$ cat src/rtl/i2c_slave_read_byte_pkg.sv
// Shared types and constants for the I2C slave byte receiver.
// Optional input synchronizers: I2C_INPUT_SYNC_EN.
package i2c_pkg;

  localparam int   DATA_WIDTH_DEF = 8;
  localparam int   CNT_W_DEF      = $clog2(DATA_WIDTH_DEF);
  localparam logic LINE_RST       = 1'b1;

  typedef enum logic [1:0] {
    IDLE = 2'd0,
    RECV = 2'd1,
    DONE = 2'd2
  } state_e;

endpackage

$ cat src/rtl/i2c_slave_read_byte_if.sv
// Controller-facing bundle of the I2C slave byte receiver.
// Carries enable, line levels and the received byte/status.
interface i2c_slave_read_byte_if
  import i2c_pkg::*;
#(
  parameter int DATA_WIDTH = DATA_WIDTH_DEF
) ();

  logic                  byte_read_en;
  logic [DATA_WIDTH-1:0] byte_read_o;
  logic                  byte_read_finish;
  logic                  byte_read_abort;
  logic                  scl_i;
  logic                  sda_i;

  modport master (
    output byte_read_en,
    output scl_i,
    output sda_i,
    input  byte_read_o,
    input  byte_read_finish,
    input  byte_read_abort
  );

  modport slave (
    input  byte_read_en,
    input  scl_i,
    input  sda_i,
    output byte_read_o,
    output byte_read_finish,
    output byte_read_abort
  );

endinterface

$ cat src/rtl/i2c_slave_read_bit.sv
// SCL rise and START/STOP detection from registered line levels.
// I2C_INPUT_SYNC_EN adds a 2-flop synchronizer on each line.
module i2c_slave_read_bit
  import i2c_pkg::*;
(
  input  logic clk,
  input  logic rst,
  input  logic scl_i,
  input  logic sda_i,
  output logic bit_read_o,
  output logic bit_read_valid,
  output logic bus_cond_o
);

  logic scl_c;
  logic sda_c;
  logic scl_last_q;
  logic sda_last_q;

`ifdef I2C_INPUT_SYNC_EN
  logic [1:0] scl_sync_q;
  logic [1:0] sda_sync_q;

  always_ff @(posedge clk) begin
    if (rst) begin
      scl_sync_q <= {2{LINE_RST}};
      sda_sync_q <= {2{LINE_RST}};
    end else begin
      scl_sync_q <= {scl_sync_q[0], scl_i};
      sda_sync_q <= {sda_sync_q[0], sda_i};
    end
  end

  assign scl_c = scl_sync_q[1];
  assign sda_c = sda_sync_q[1];
`else
  assign scl_c = scl_i;
  assign sda_c = sda_i;
`endif

  always_ff @(posedge clk) begin
    if (rst) begin
      scl_last_q <= LINE_RST;
      sda_last_q <= LINE_RST;
    end else begin
      scl_last_q <= scl_c;
      sda_last_q <= sda_c;
    end
  end

  // SDA moving while SCL stays high is a START or STOP
  assign bit_read_o     = sda_c;
  assign bit_read_valid = ~scl_last_q & scl_c;
  assign bus_cond_o     = scl_last_q & scl_c
                        & (sda_last_q ^ sda_c);

endmodule

$ cat src/rtl/i2c_slave_read_byte.sv
// Slave-side I2C byte receiver: MSB-first shift on SCL rise.
// Build option I2C_INPUT_SYNC_EN synchronizes scl/sda first.
module i2c_slave_read_byte
  import i2c_pkg::*;
#(
  parameter int DATA_WIDTH = DATA_WIDTH_DEF
) (
  input  logic                  clk,
  input  logic                  rst,
  i2c_slave_read_byte_if.slave  bus
);

  localparam int CNT_W = $clog2(DATA_WIDTH);
  localparam logic [CNT_W-1:0] LAST = CNT_W'(DATA_WIDTH - 1);

  logic bit_val;
  logic bit_valid;
  logic bus_cond;

  i2c_slave_read_bit u_bit (
    .clk            (clk),
    .rst            (rst),
    .scl_i          (bus.scl_i),
    .sda_i          (bus.sda_i),
    .bit_read_o     (bit_val),
    .bit_read_valid (bit_valid),
    .bus_cond_o     (bus_cond)
  );

  state_e                state_q, state_d;
  logic [CNT_W-1:0]      cnt_q, cnt_d;
  logic [DATA_WIDTH-1:0] shift_q, shift_d;
  logic [DATA_WIDTH-1:0] byte_q, byte_d;
  logic                  fin_q, fin_d;
  logic                  abort_q, abort_d;

  always_ff @(posedge clk) begin
    if (rst) begin
      state_q <= IDLE;
      cnt_q   <= '0;
      shift_q <= '0;
      byte_q  <= '0;
      fin_q   <= 1'b0;
      abort_q <= 1'b0;
    end else begin
      state_q <= state_d;
      cnt_q   <= cnt_d;
      shift_q <= shift_d;
      byte_q  <= byte_d;
      fin_q   <= fin_d;
      abort_q <= abort_d;
    end
  end

  // finish/byte register on the last rise, so they show during DONE
  always_comb begin
    state_d = state_q;
    cnt_d   = cnt_q;
    shift_d = shift_q;
    byte_d  = byte_q;
    fin_d   = 1'b0;
    abort_d = 1'b0;
    if (!bus.byte_read_en) begin
      state_d = IDLE;
      cnt_d   = '0;
    end else begin
      case (state_q)
        IDLE: begin
          cnt_d   = '0;
          state_d = RECV;
        end
        RECV: begin
          if (bit_valid) begin
            shift_d = {shift_q[DATA_WIDTH-2:0], bit_val};
            if (cnt_q == LAST) begin
              cnt_d   = '0;
              state_d = DONE;
              fin_d   = 1'b1;
              byte_d  = shift_d;
            end else begin
              cnt_d = cnt_q + CNT_W'(1);
            end
          end else if (bus_cond) begin
            abort_d = 1'b1;
            cnt_d   = '0;
          end
        end
        DONE: begin
          cnt_d   = '0;
          state_d = RECV;
        end
        default: begin
          cnt_d   = '0;
          state_d = IDLE;
        end
      endcase
    end
  end

  assign bus.byte_read_o      = byte_q;
  assign bus.byte_read_finish = fin_q;
  assign bus.byte_read_abort  = abort_q;

endmodule

$ cat src/flat_wrapper.sv
// flat-port wrapper written by rule: the top's interface ports become plain ports
module i2c_slave_read_byte_flat import i2c_pkg::*;
#(
  parameter int DATA_WIDTH = DATA_WIDTH_DEF
)
  (clk, rst, bus_byte_read_en, bus_scl_i, bus_sda_i, bus_byte_read_o, bus_byte_read_finish, bus_byte_read_abort);
  i2c_slave_read_byte_if #(.DATA_WIDTH(DATA_WIDTH)) bus_i ();
  input  logic clk;
  input  logic rst;
  input wire logic [$bits(bus_i.byte_read_en)-1:0] bus_byte_read_en;
  input wire logic [$bits(bus_i.scl_i)-1:0] bus_scl_i;
  input wire logic [$bits(bus_i.sda_i)-1:0] bus_sda_i;
  output wire logic [$bits(bus_i.byte_read_o)-1:0] bus_byte_read_o;
  output wire logic [$bits(bus_i.byte_read_finish)-1:0] bus_byte_read_finish;
  output wire logic [$bits(bus_i.byte_read_abort)-1:0] bus_byte_read_abort;
  assign bus_i.byte_read_en = bus_byte_read_en;
  assign bus_i.scl_i = bus_scl_i;
  assign bus_i.sda_i = bus_sda_i;
  assign bus_byte_read_o = bus_i.byte_read_o;
  assign bus_byte_read_finish = bus_i.byte_read_finish;
  assign bus_byte_read_abort = bus_i.byte_read_abort;
  i2c_slave_read_byte #(.DATA_WIDTH(DATA_WIDTH)) u_core (.clk(clk), .rst(rst), .bus(bus_i));
endmodule
$ cat config.mk
export PLATFORM = ihp-sg13g2
export DESIGN_NAME = i2c_slave_read_byte_flat
export DESIGN_NICKNAME = d
export VERILOG_FILES = /design/src/rtl/i2c_slave_read_byte_pkg.sv /design/src/rtl/i2c_slave_read_byte_if.sv /design/src/rtl/i2c_slave_read_bit.sv /design/src/rtl/i2c_slave_read_byte.sv /design/src/flat_wrapper.sv
export SDC_FILE = /design/constraint.sdc
export NUM_CORES = 1
export LEC_CHECK = 0
export ABC_AREA = 1
export BUFFER_PORTS_ARGS = -buffer_cell sg13g2_buf_4
export CAP_MARGIN = 5
export CORE_MARGIN = 18
export CORE_UTILIZATION = 40
export DETAILED_ROUTE_END_ITERATION = 10
export PLACE_DENSITY_LB_ADDON = 0.3
export RECOVER_POWER = 100
export SLEW_MARGIN = 0
export SYNTH_ARGS = -nofsm -noshare
export SYNTH_HDL_FRONTEND = slang
export SYNTH_HIERARCHICAL = 1
export SYNTH_SLANG_ARGS = --single-unit
$ cat constraint.sdc
create_clock -name clk -period 3.2 [get_ports clk]
set_input_delay 0.96 -clock clk [delete_from_list [all_inputs] [get_ports clk]]
set_output_delay 0.96 -clock clk [all_outputs]
set_load 0.02 [all_outputs]
# == Word level (Yosys, flattened, before mapping) ==
# Cells that the tools add are included.
# totals
mem_bits_rw,0
rom_bits,0
mem_count,0
word_cells,40
output_inout_bits,10
latchBits,0
ff_bits,24
input_bits,5
# op_classes
muxes,8
n_bitwise,8
div_mod_pow,0
magnitude_cmp,0
multipliers,0
eq_ne,5
n_shift,0
n_reduce_logical,10
addsub,1
# ops
operator,count
3-bit two-way mux,3
4-bit OR reduction,2
2-bit two-way mux,2
2-bit by 1-bit != test with 1-bit output (second input constant),2
1-bit NOT,4
2-bit one-hot mux with 2 select lines,1
4-bit AND reduction,1
2-bit OR reduction,2
3-bit by 1-bit adder with 3-bit output (second input constant),1
1-bit AND,3
3-bit == test (second input constant),1
3-bit AND reduction,1
3-bit OR reduction,1
2-bit by 1-bit == test with 1-bit output (second input constant),1
2-bit == test (second input constant),1
2-bit logical NOT,1
1-bit two-way mux,2
2-bit AND reduction,1
2-bit nonzero test,1
1-bit bitwise XOR,1

# == Longest topological paths before layout ==
# Gate-level depths: netlist of the first run.
# logic_depth
depth_word,4
ltp_mapped,7
ltp_nobuf,7

# == By module ==
# The synthesis of the first run kept the hierarchy.
# by_module_without_submodules
mod,cells_each,instances,area_per_inst_um2,seq_area_each_um2
i2c_slave_read_byte,112,1,1819.8,1077.8
i2c_slave_read_bit,13,1,188.7,98.0

# == Worst setup path after synthesis of the first run ==
# Ideal clock, no wire load.
# synth_timing
kind,in2reg
startpoint,input port bus_scl_i
endpoint,register u_core.byte_q[0] (netlist: u_core/bus.byte_read_o[0])
stages,7
n_path_buf,1
arrival_time_ns,1.649
path_slack_ns,1.432
path_cell_list,inv_1 -> nor2_1 -> nand2_1 -> nor2_2 -> buf_2 -> nand4_1 -> nand2_1
# synth_via
elab_chain_cells,2
# synth_rtl
item,line_no,rtl
from (decl),flat_wrapper.sv:11,input wire logic [$bits(bus_i.scl_i)-1:0] bus_scl_i;
1-bit AND,i2c_slave_read_bit.sv:53,assign bit_read_valid = ~scl_last_q & scl_c;
net u_core.bit_valid,i2c_slave_read_byte.sv:17,logic bit_valid;
4-bit AND reduction (no source line),n/a,
to (signal assigned),i2c_slave_read_byte.sv:49,byte_q <= byte_d;
to (decl),i2c_slave_read_byte.sv:33,"logic [DATA_WIDTH-1:0] byte_q, byte_d;"
# The timed path passes the listed nets, and every way through them passes these cells.
# A chain may end at the register's enable or synchronous reset.

# == Worst setup path after layout of the first run ==
# layout_timing
startpoint,input port bus_scl_i
endpoint,register u_core.shift_q[0]
# layout_via
elab_chain_cells,2
# layout_rtl
item,line_no,rtl
1-bit AND,i2c_slave_read_bit.sv:53,
net u_core.bit_valid,i2c_slave_read_byte.sv:17,
3-bit AND reduction (no source line),n/a,
to (signal assigned),i2c_slave_read_byte.sv:48,shift_q <= shift_d;
to (decl),i2c_slave_read_byte.sv:32,"logic [DATA_WIDTH-1:0] shift_q, shift_d;"
# The timed path passes the listed nets, and every way through them passes these cells.

==> results of run 1 <==
registers in the layout, summed over array words and instances (netlist names):
register                     cells
u_core/bus.byte_read_abort       1
u_core/bus.byte_read_finish      1
u_core/bus.byte_read_o           8
u_core/cnt_q                     3
u_core/shift_q                   7
u_core/state_q                   2
u_core/u_bit/scl_last_q          1
u_core/u_bit/sda_last_q          1
final timing paths:
kind / start / to / depth (start not counted)
hold / removal: u_core/state_q[0] / u_core/state_q[0] / 1
setup reg to reg: u_core/u_bit/scl_last_q / u_core/shift_q[0] / 8
setup / recovery: bus_scl_i / u_core/shift_q[0] / 10
hold reg to reg: u_core/state_q[0] / u_core/state_q[0] / 1
logic make-up (layout without fill, tap and decap cells):
family	count (synthesis)	after routing
xor gates and xnor gates	2	2
and+or+nand+nor	77	77
DFF	24	24
other	2	24
AOI/OAI and AO/OA	4	4
buffers and inverters	16	38
per-layer routing:
layer / routed length, um / GRT usage [%] / vias to the layer above
Metal1: - / - / 474
Metal2: 1630 / 10.7 / 334
Metal3: 1160 / 6.05 / 4
Metal4: 46 / 0 / 0
Metal5: 0 / 0 / -
final cells by class:
class,instances,area share (%)
sequential,24,49.5
timing repair buffer,20,7.03
inverter,13,3.21
multi-input combinational,83,29.8
clock buffer,5,3.06
tie,24,7.34
stage by stage:
step           util (%)  worst slack, ns  std cells  instance area, um^2  total power [uW]
3_5_place_dp       49.8            0.981        164                 2390               430
5_1_grt            49.4            0.844        169                 2370               561
6_report           49.4            0.988        169                 2370               541
4_1_cts            51.3             1.18        169                 2460               545
3_3_place_gp       49.8             1.06        164                 2390               430
2_1_floorplan         -             1.43        147                 2170               424
layout by cell type, fill, tap and decap left out, drive strengths merged:
cell type	netlist	final
a21oi	2	2
buf	3	24
dfrbpq	24	24
dlygate4sd2	0	1
inv	13	13
nand2	20	20
nand2b	7	7
nand3	6	6
nand4	3	3
nor2	20	20
nor2b	11	11
nor3	9	9
o21ai	2	2
or2	1	1
tiehi	2	24
xnor2	2	2
power breakdown:
group	total (uW)	internal, uW	switching, uW
clock network	116	57.5	58.4
logic	17.3	6.15	11.1
registers	407	406	1.13
total	541	470	70.6
critical path, stage by stage:
cell	delay [ns]
dlygate4sd2_1	0.18
inv_1	0.04
nor2_1	0.19
nand2_1	0.10
nor2_1	0.18
buf_1	0.17
buf_1	0.16
inv_1	0.14
nor2_1	0.10
nor3_1	0.05
==> results.toml, run 1 <==
[synthesis]
synthMuxAreaShare_pct = 0
synthTopCellsByArea = "dfrbpq_1 (59%), nor2_1 (6.5%), nand2_1 (5.8%)"
synth-simple-area-share_pct = 32.5
synth_comb_area_leader = "simple AND/OR/NAND/NOR gates"
synth_warnings = 5
ys_seq_area_share_pct = 58.5
avgSynthCellArea_um2 = 16.1
synth_area_um2 = 2010
syn_inst = 125
synth.most_common_cell = "dfrbpq_1"
ys_ff_latch = 24
synth_xor_xnor_area_share_pct = 1.45
yosysTopAreaCell = "dfrbpq_1"
synth_common_cells = "dfrbpq_1 (24), nor2_1 (18), nand2_1 (16)"
synth_compound_area_share_pct = 1.81
synth_ff_type = "dfrbpq_1"
synth_cell_types = 19
synth_top_area_share_pct = 58.5

[clocking]
cts_buffer_depth = 2
ctsHtreeMaxLevel = 2
cts_num_sinks = 24
clk_latency_ns = 0.19
post-cts-setup-buffers = 0
cts_resized = 0
root_buffer = "buf_4"
path_clk_slew_ns = 0.04
cts_tree = "built"
cts_made_buffers = 5
hold_buffers = 0

[global_routing]
antenna_found_initial = 0
grt_max_degree = 9
grt_overflow = 0
track_usage_pct = 4.04
grt_pass1_wl_um = 4950
grt_pass1_vias = 889

[pwr]
irDropWorstVdd_v = 0.00101
powerDensity_nw_per_um2 = 228
leakage_uw = 0.157

[cells_and_area]
drive_above_1_share_pct = 7.69
fillers = 293
nets = 176
antennaDiodeCount = 0
multiInputGateArea_um2 = 708
seqCellArea_um2 = 1180
syn_to_final_growth_pct = 18.2

[die]
start_util_pct = 41.8
core_um2 = 4800
dieHeight_um = 107
taps = 0
rows = 18
die_x_um = 107
ios = 15
dieArea_um2 = 11400

[timing]
hold_violations = 0
worst_pin_slew_ns = 0.231
min_period_ns = 2.21
max_freq_mhz = 452
period_share_pct = 69.1
setup_viol = 0
setup_tns_ns = 0
slew_headroom_pct = 90.8
drv_fanout = 0
drv_slew = 0
holdWs_ns = 0.296
rsz0062_at_grt = "no"
clock_skew_ns = 0.00263

[routing]
vias = 812
wl_um = 2840
avgViaCountPerCell = 4.80
first_pass_iters = 4
route.detailed.drc = 0
antenna_left = 0
drt_iter0_drc = 32
wl_per_cell_um = 16.8

[outcome]
outcome = "completed"

[setup_path]
required_ns = 3.27
critPathLaunchType = "input port"
cp_max_fo = 7
crit_arrival_ns = 2.28
r2r_slack_ns = 1.80
crit_path_end_kind = "flop"
critPathKind = "in2reg"

[min_path]
hold_path_class = "reg2reg"

[run]
cap_violations = 0

[placement]
gp_congestion = 0.436
dp_hpwl_um = 2270
numPortBuffers = 14
Power figures use the tool's default switching activity.
==> run 2, diff against run 1 <==
==> constraint.sdc (replaced) <==
create_clock -name clk -period 1.79 [get_ports clk]
set_input_delay 0.537 -clock clk [delete_from_list [all_inputs] [get_ports clk]]
set_output_delay 0.537 -clock clk [all_outputs]
set_load 0.02 [all_outputs]
==> results.toml, run 2 (synthesis gave the netlist of run 1 again) <==
[setup_path]
r2r-start = "u_core/u_bit/scl_last_q"
cp_max_fo = 6
critPathLaunchType = "input port"
crit_arrival_ns = 1.48
required_ns = 1.86
r2r_slack_ns = 0.76
reg2regPathDepth = 7
crit_path_end_kind = "flop"
reg2reg_to = "u_core/bus.byte_read_o[1]"
critPathKind = "in2reg"

[cells_and_area]
antennaDiodeCount = 0
multiInputGateArea_um2 = 715
drive_above_1_share_pct = 8.82
fillers = 298
syn_to_final_growth_pct = 18.9
largest_reg_flops = 8
seqCellArea_um2 = 1180
design_area_um2 = 2390
nets = 177
layout_common_cells = "dfrbpq_1 (24), tiehi (24), buf_1 (18), nor2_1 (18), nand2_1 (17)"

[routing]
wl_um = 2890
drt_iter0_drc = 59
route.detailed.drc = 0
wl_per_cell_um = 17.0
antenna_left = 0
avgViaCountPerCell = 4.79
first_pass_iters = 4
vias = 814

[timing]
max_freq_mhz = 710
slew_headroom_pct = 93.7
setup_viol = 0
min_period_ns = 1.41
drv_slew = 0
worst_pin_slew_ns = 0.157
clock_skew_ns = 0.00322
setup_tns_ns = 0
period_share_pct = 78.7
hold_violations = 0
worst_slack_ns = 0.381
drv_fanout = 0
rsz0062_at_grt = "no"

[global_routing]
grt_overflow = 0
grt_pass1_wl_um = 4960
antenna_found_initial = 0
grt_pass1_vias = 846
grt_max_degree = 9
track_usage_pct = 4.21

[die]
dieArea_um2 = 11400
rows = 18
dieHeight_um = 107
core_um2 = 4800
start_util_pct = 41.8
taps = 0
ios = 15
die_x_um = 107

[clocking]
cts_made_buffers = 5
hold_buffers = 0
cts_buffer_depth = 2
cts_resized = 0
ctsHtreeMaxLevel = 2
root_buffer = "buf_4"
post-cts-setup-buffers = 0
path_clk_slew_ns = 0.04
clk_latency_ns = 0.19
cts_tree = "built"
cts_num_sinks = 24

[pwr]
leakage_uw = 0.155
pwr-share-comb_pct = 3.2
p_int_uw = 840
irDropWorstVdd_v = 0.00347
power_frac_seq_pct = 74.8
p_switching_uw = 132
powerDensity_nw_per_um2 = 407
pwr-share-clk_pct = 21.9
power_switching_share_pct = 13.6

[min_path]
min_from = "u_core/state_q[0]"
min_delay_path_depth = 1
hold_path_class = "reg2reg"
holdPathEnd = "u_core/state_q[0]"

[placement]
dp_hpwl_um = 2300
dpl_cell_area_um2 = 2400
gp_congestion = 0.436
post-place-ws_ns = 0.334
numPortBuffers = 14

[outcome]
outcome = "completed"

[run]
cap_violations = 0
## run 2: worst max-delay path, stage by stage
cell and delay [ns]:
dlygate4sd2_1 0.19, inv_1 0.05, nor2_1 0.07, nand2_1 0.08, nor2_2 0.10, nand2_1 0.14, buf_1 0.16, nand2b_1 0.06
nor2b_1 0.10
## run 2: worst max path at each step
stage / from / endpoint / slack, ns
2_1_floorplan: bus_scl_i / u_core/bus.byte_read_o[0] / 0.44
3_3_place_gp: bus_scl_i / u_core/shift_q[1] / 0.37
3_5_place_dp: bus_scl_i / u_core/shift_q[0] / 0.33
4_1_cts: bus_scl_i / u_core/shift_q[0] / 0.55
5_1_grt: bus_scl_i / u_core/bus.byte_read_o[1] / 0.24
6_report: bus_scl_i / u_core/bus.byte_read_o[1] / 0.38
## run 2: cell type report
class / instances / area share, %
inverters: 13 / 3.19
multi-input cells: 83 / 29.9
repair buffers: 21 / 7.29
clock buffers: 5 / 3.04
flip-flops and latches: 24 / 49.2
tie cells: 24 / 7.29
## run 2: per-stage QoR
stage	hold slack, ns	instances	utilization [%]	total power [uW]
detailed placement	0.279	165	50.0	770
floorplan	0.264	147	-	759
CTS	0.291	170	51.5	981
global placement	0.276	165	50.0	769
global route	0.302	170	49.7	1010
finish	0.288	170	49.7	973
## run 2: layer usage
layer	GRT usage, %	wire length [um]
Metal2	11.6	1670
Metal3	5.92	1200
Metal4	0	8
Metal5	0	0
## run 2: power by group through the flow
stage / Clock, uW / Sequential [uW] / Combinational, uW
CTS: 221 / 728 / 32.1
global route: 243 / 727 / 36.5
finish: 213 / 728 / 31.5
detailed placement: 0 / 737 / 32.0
global placement: 0 / 737 / 32.1
floorplan: 0 / 737 / 21.5
==> run 3, diff against run 2 <==
==> constraint.sdc (replaced) <==
create_clock -name clk -period 1.2 [get_ports clk]
set_input_delay 0.36 -clock clk [delete_from_list [all_inputs] [get_ports clk]]
set_output_delay 0.36 -clock clk [all_outputs]
set_load 0.02 [all_outputs]
==> results.toml, run 3 (synthesis gave the netlist of run 1 again) <==
[clocking]
cts_resized = 0
path_clk_slew_ns = 0.04
ctsHtreeMaxLevel = 2
cts_made_buffers = 5
cts_tree = "built"
cts_num_sinks = 24
cts_buffer_depth = 2
clk_latency_ns = 0.19
hold_buffers = 0
post-cts-setup-buffers = 0
root_buffer = "buf_4"

[routing]
first_pass_iters = 3
wl_um = 2670
avgViaCountPerCell = 4.71
drt_iter0_drc = 42
antenna_left = 0
route.detailed.drc = 0
vias = 805
wl_per_cell_um = 15.6

[timing]
drv_slew = 0
holdWs_ns = 0.290
hold_violations = 0
period_share_pct = 84.0
max_freq_mhz = 992
drv_fanout = 0
worst_pin_slew_ns = 0.159
rsz0062_at_grt = "no"
slew_headroom_pct = 93.7
setup_viol = 0
min_period_ns = 1.01
clock_skew_ns = 0.00317
setup_tns_ns = 0

[cells_and_area]
antennaDiodeCount = 0
instances_no_fill = 171
nets = 178
syn_to_final_growth_pct = 19.2
layout_common_cells = "dfrbpq_1 (24), tiehi (24), buf_1 (19)"
fin_util_pct = 49.9
drive_above_1_share_pct = 9.36
seqCellArea_um2 = 1180
multiInputGateArea_um2 = 715
fillers = 293
largest_reg_flops = 8

[setup_path]
cp_max_fo = 6
critPathLaunch = "bus_scl_i"
critPathLaunchType = "input port"
critPathKind = "in2reg"
crit_path_end_kind = "flop"
reg2regPathDepth = 7
reg2reg_to = "u_core/bus.byte_read_o[5]"
crit_arrival_ns = 1.08
required_ns = 1.27
r2r_slack_ns = 0.28
r2r-start = "u_core/u_bit/scl_last_q"

[pwr]
irDropWorstVdd_v = 0.00285
powerDensity_nw_per_um2 = 604
leakage_uw = 0.156
finalPower_uw = 1450

[outcome]
outcome = "completed"

[die]
dieHeight_um = 107
taps = 0
ios = 15
start_util_pct = 41.8
rows = 18
dieArea_um2 = 11400
die_x_um = 107
core_um2 = 4800

[min_path]
hold_path_class = "reg2reg"
holdPathEnd = "u_core/state_q[0]"
min_from = "u_core/state_q[0]"
min_delay_path_depth = 1

[global_routing]
antenna_found_initial = 0
track_usage_pct = 3.71
grt_pass1_wl_um = 4510
grt_max_degree = 9
grt_pass1_vias = 839
grt_overflow = 0

[placement]
dp_hpwl_um = 2120
gp_congestion = 0.436
dpl.cell_count = 166
numPortBuffers = 14

[run]
cap_violations = 0
run 3: layout make-up:
type / instances / area share, %
multi-input combinational: 83 / 29.8
clock buffer: 5 / 3.03
inverter: 13 / 3.18
sequential: 24 / 49.1
timing repair buffer: 22 / 7.58
tie: 24 / 7.27
run 3: per-stage QoR:
step                      setup WS, ns  instance area (um^2)
after floorplan                 0.0318                  2170
after global placement          0.0178                  2410
after detailed placement       -0.0168                  2410
after CTS                        0.186                  2480
after global routing            0.0530                  2400
final                            0.192                  2400
run 3: per-layer routing:
layer,routed length [um],track usage [%],vias to the layer above
Metal5,0,0,-
Metal4,0,0,0
Metal3,1150,5.85,0
Metal2,1520,9.41,327
Metal1,-,-,478
run 3: worst max-delay path, stage by stage:
cell and delay (ns):
buf_4 0.07, inv_1 0.04, nor2_1 0.08, nand2_1 0.08, nor2_2 0.09, nand2_1 0.07
buf_1 0.14, nand2b_1 0.06, nor2b_1 0.09
run 3: report_power, final:
part | internal (uW) | switching (uW) | total, uW
Sequential | 1080 | 2.95 | 1090
Clock | 153 | 160 | 314
Combinational | 17.3 | 29.9 | 47.3
run 3: worst max path at each step:
stage                                            to  slack (ns)
after floorplan           u_core/bus.byte_read_o[0]        0.03
after global placement    u_core/bus.byte_read_o[5]        0.02
after detailed placement          u_core/shift_q[5]       -0.02
after CTS                         u_core/shift_q[5]        0.19
after global routing      u_core/bus.byte_read_o[5]        0.05
final                     u_core/bus.byte_read_o[5]        0.19
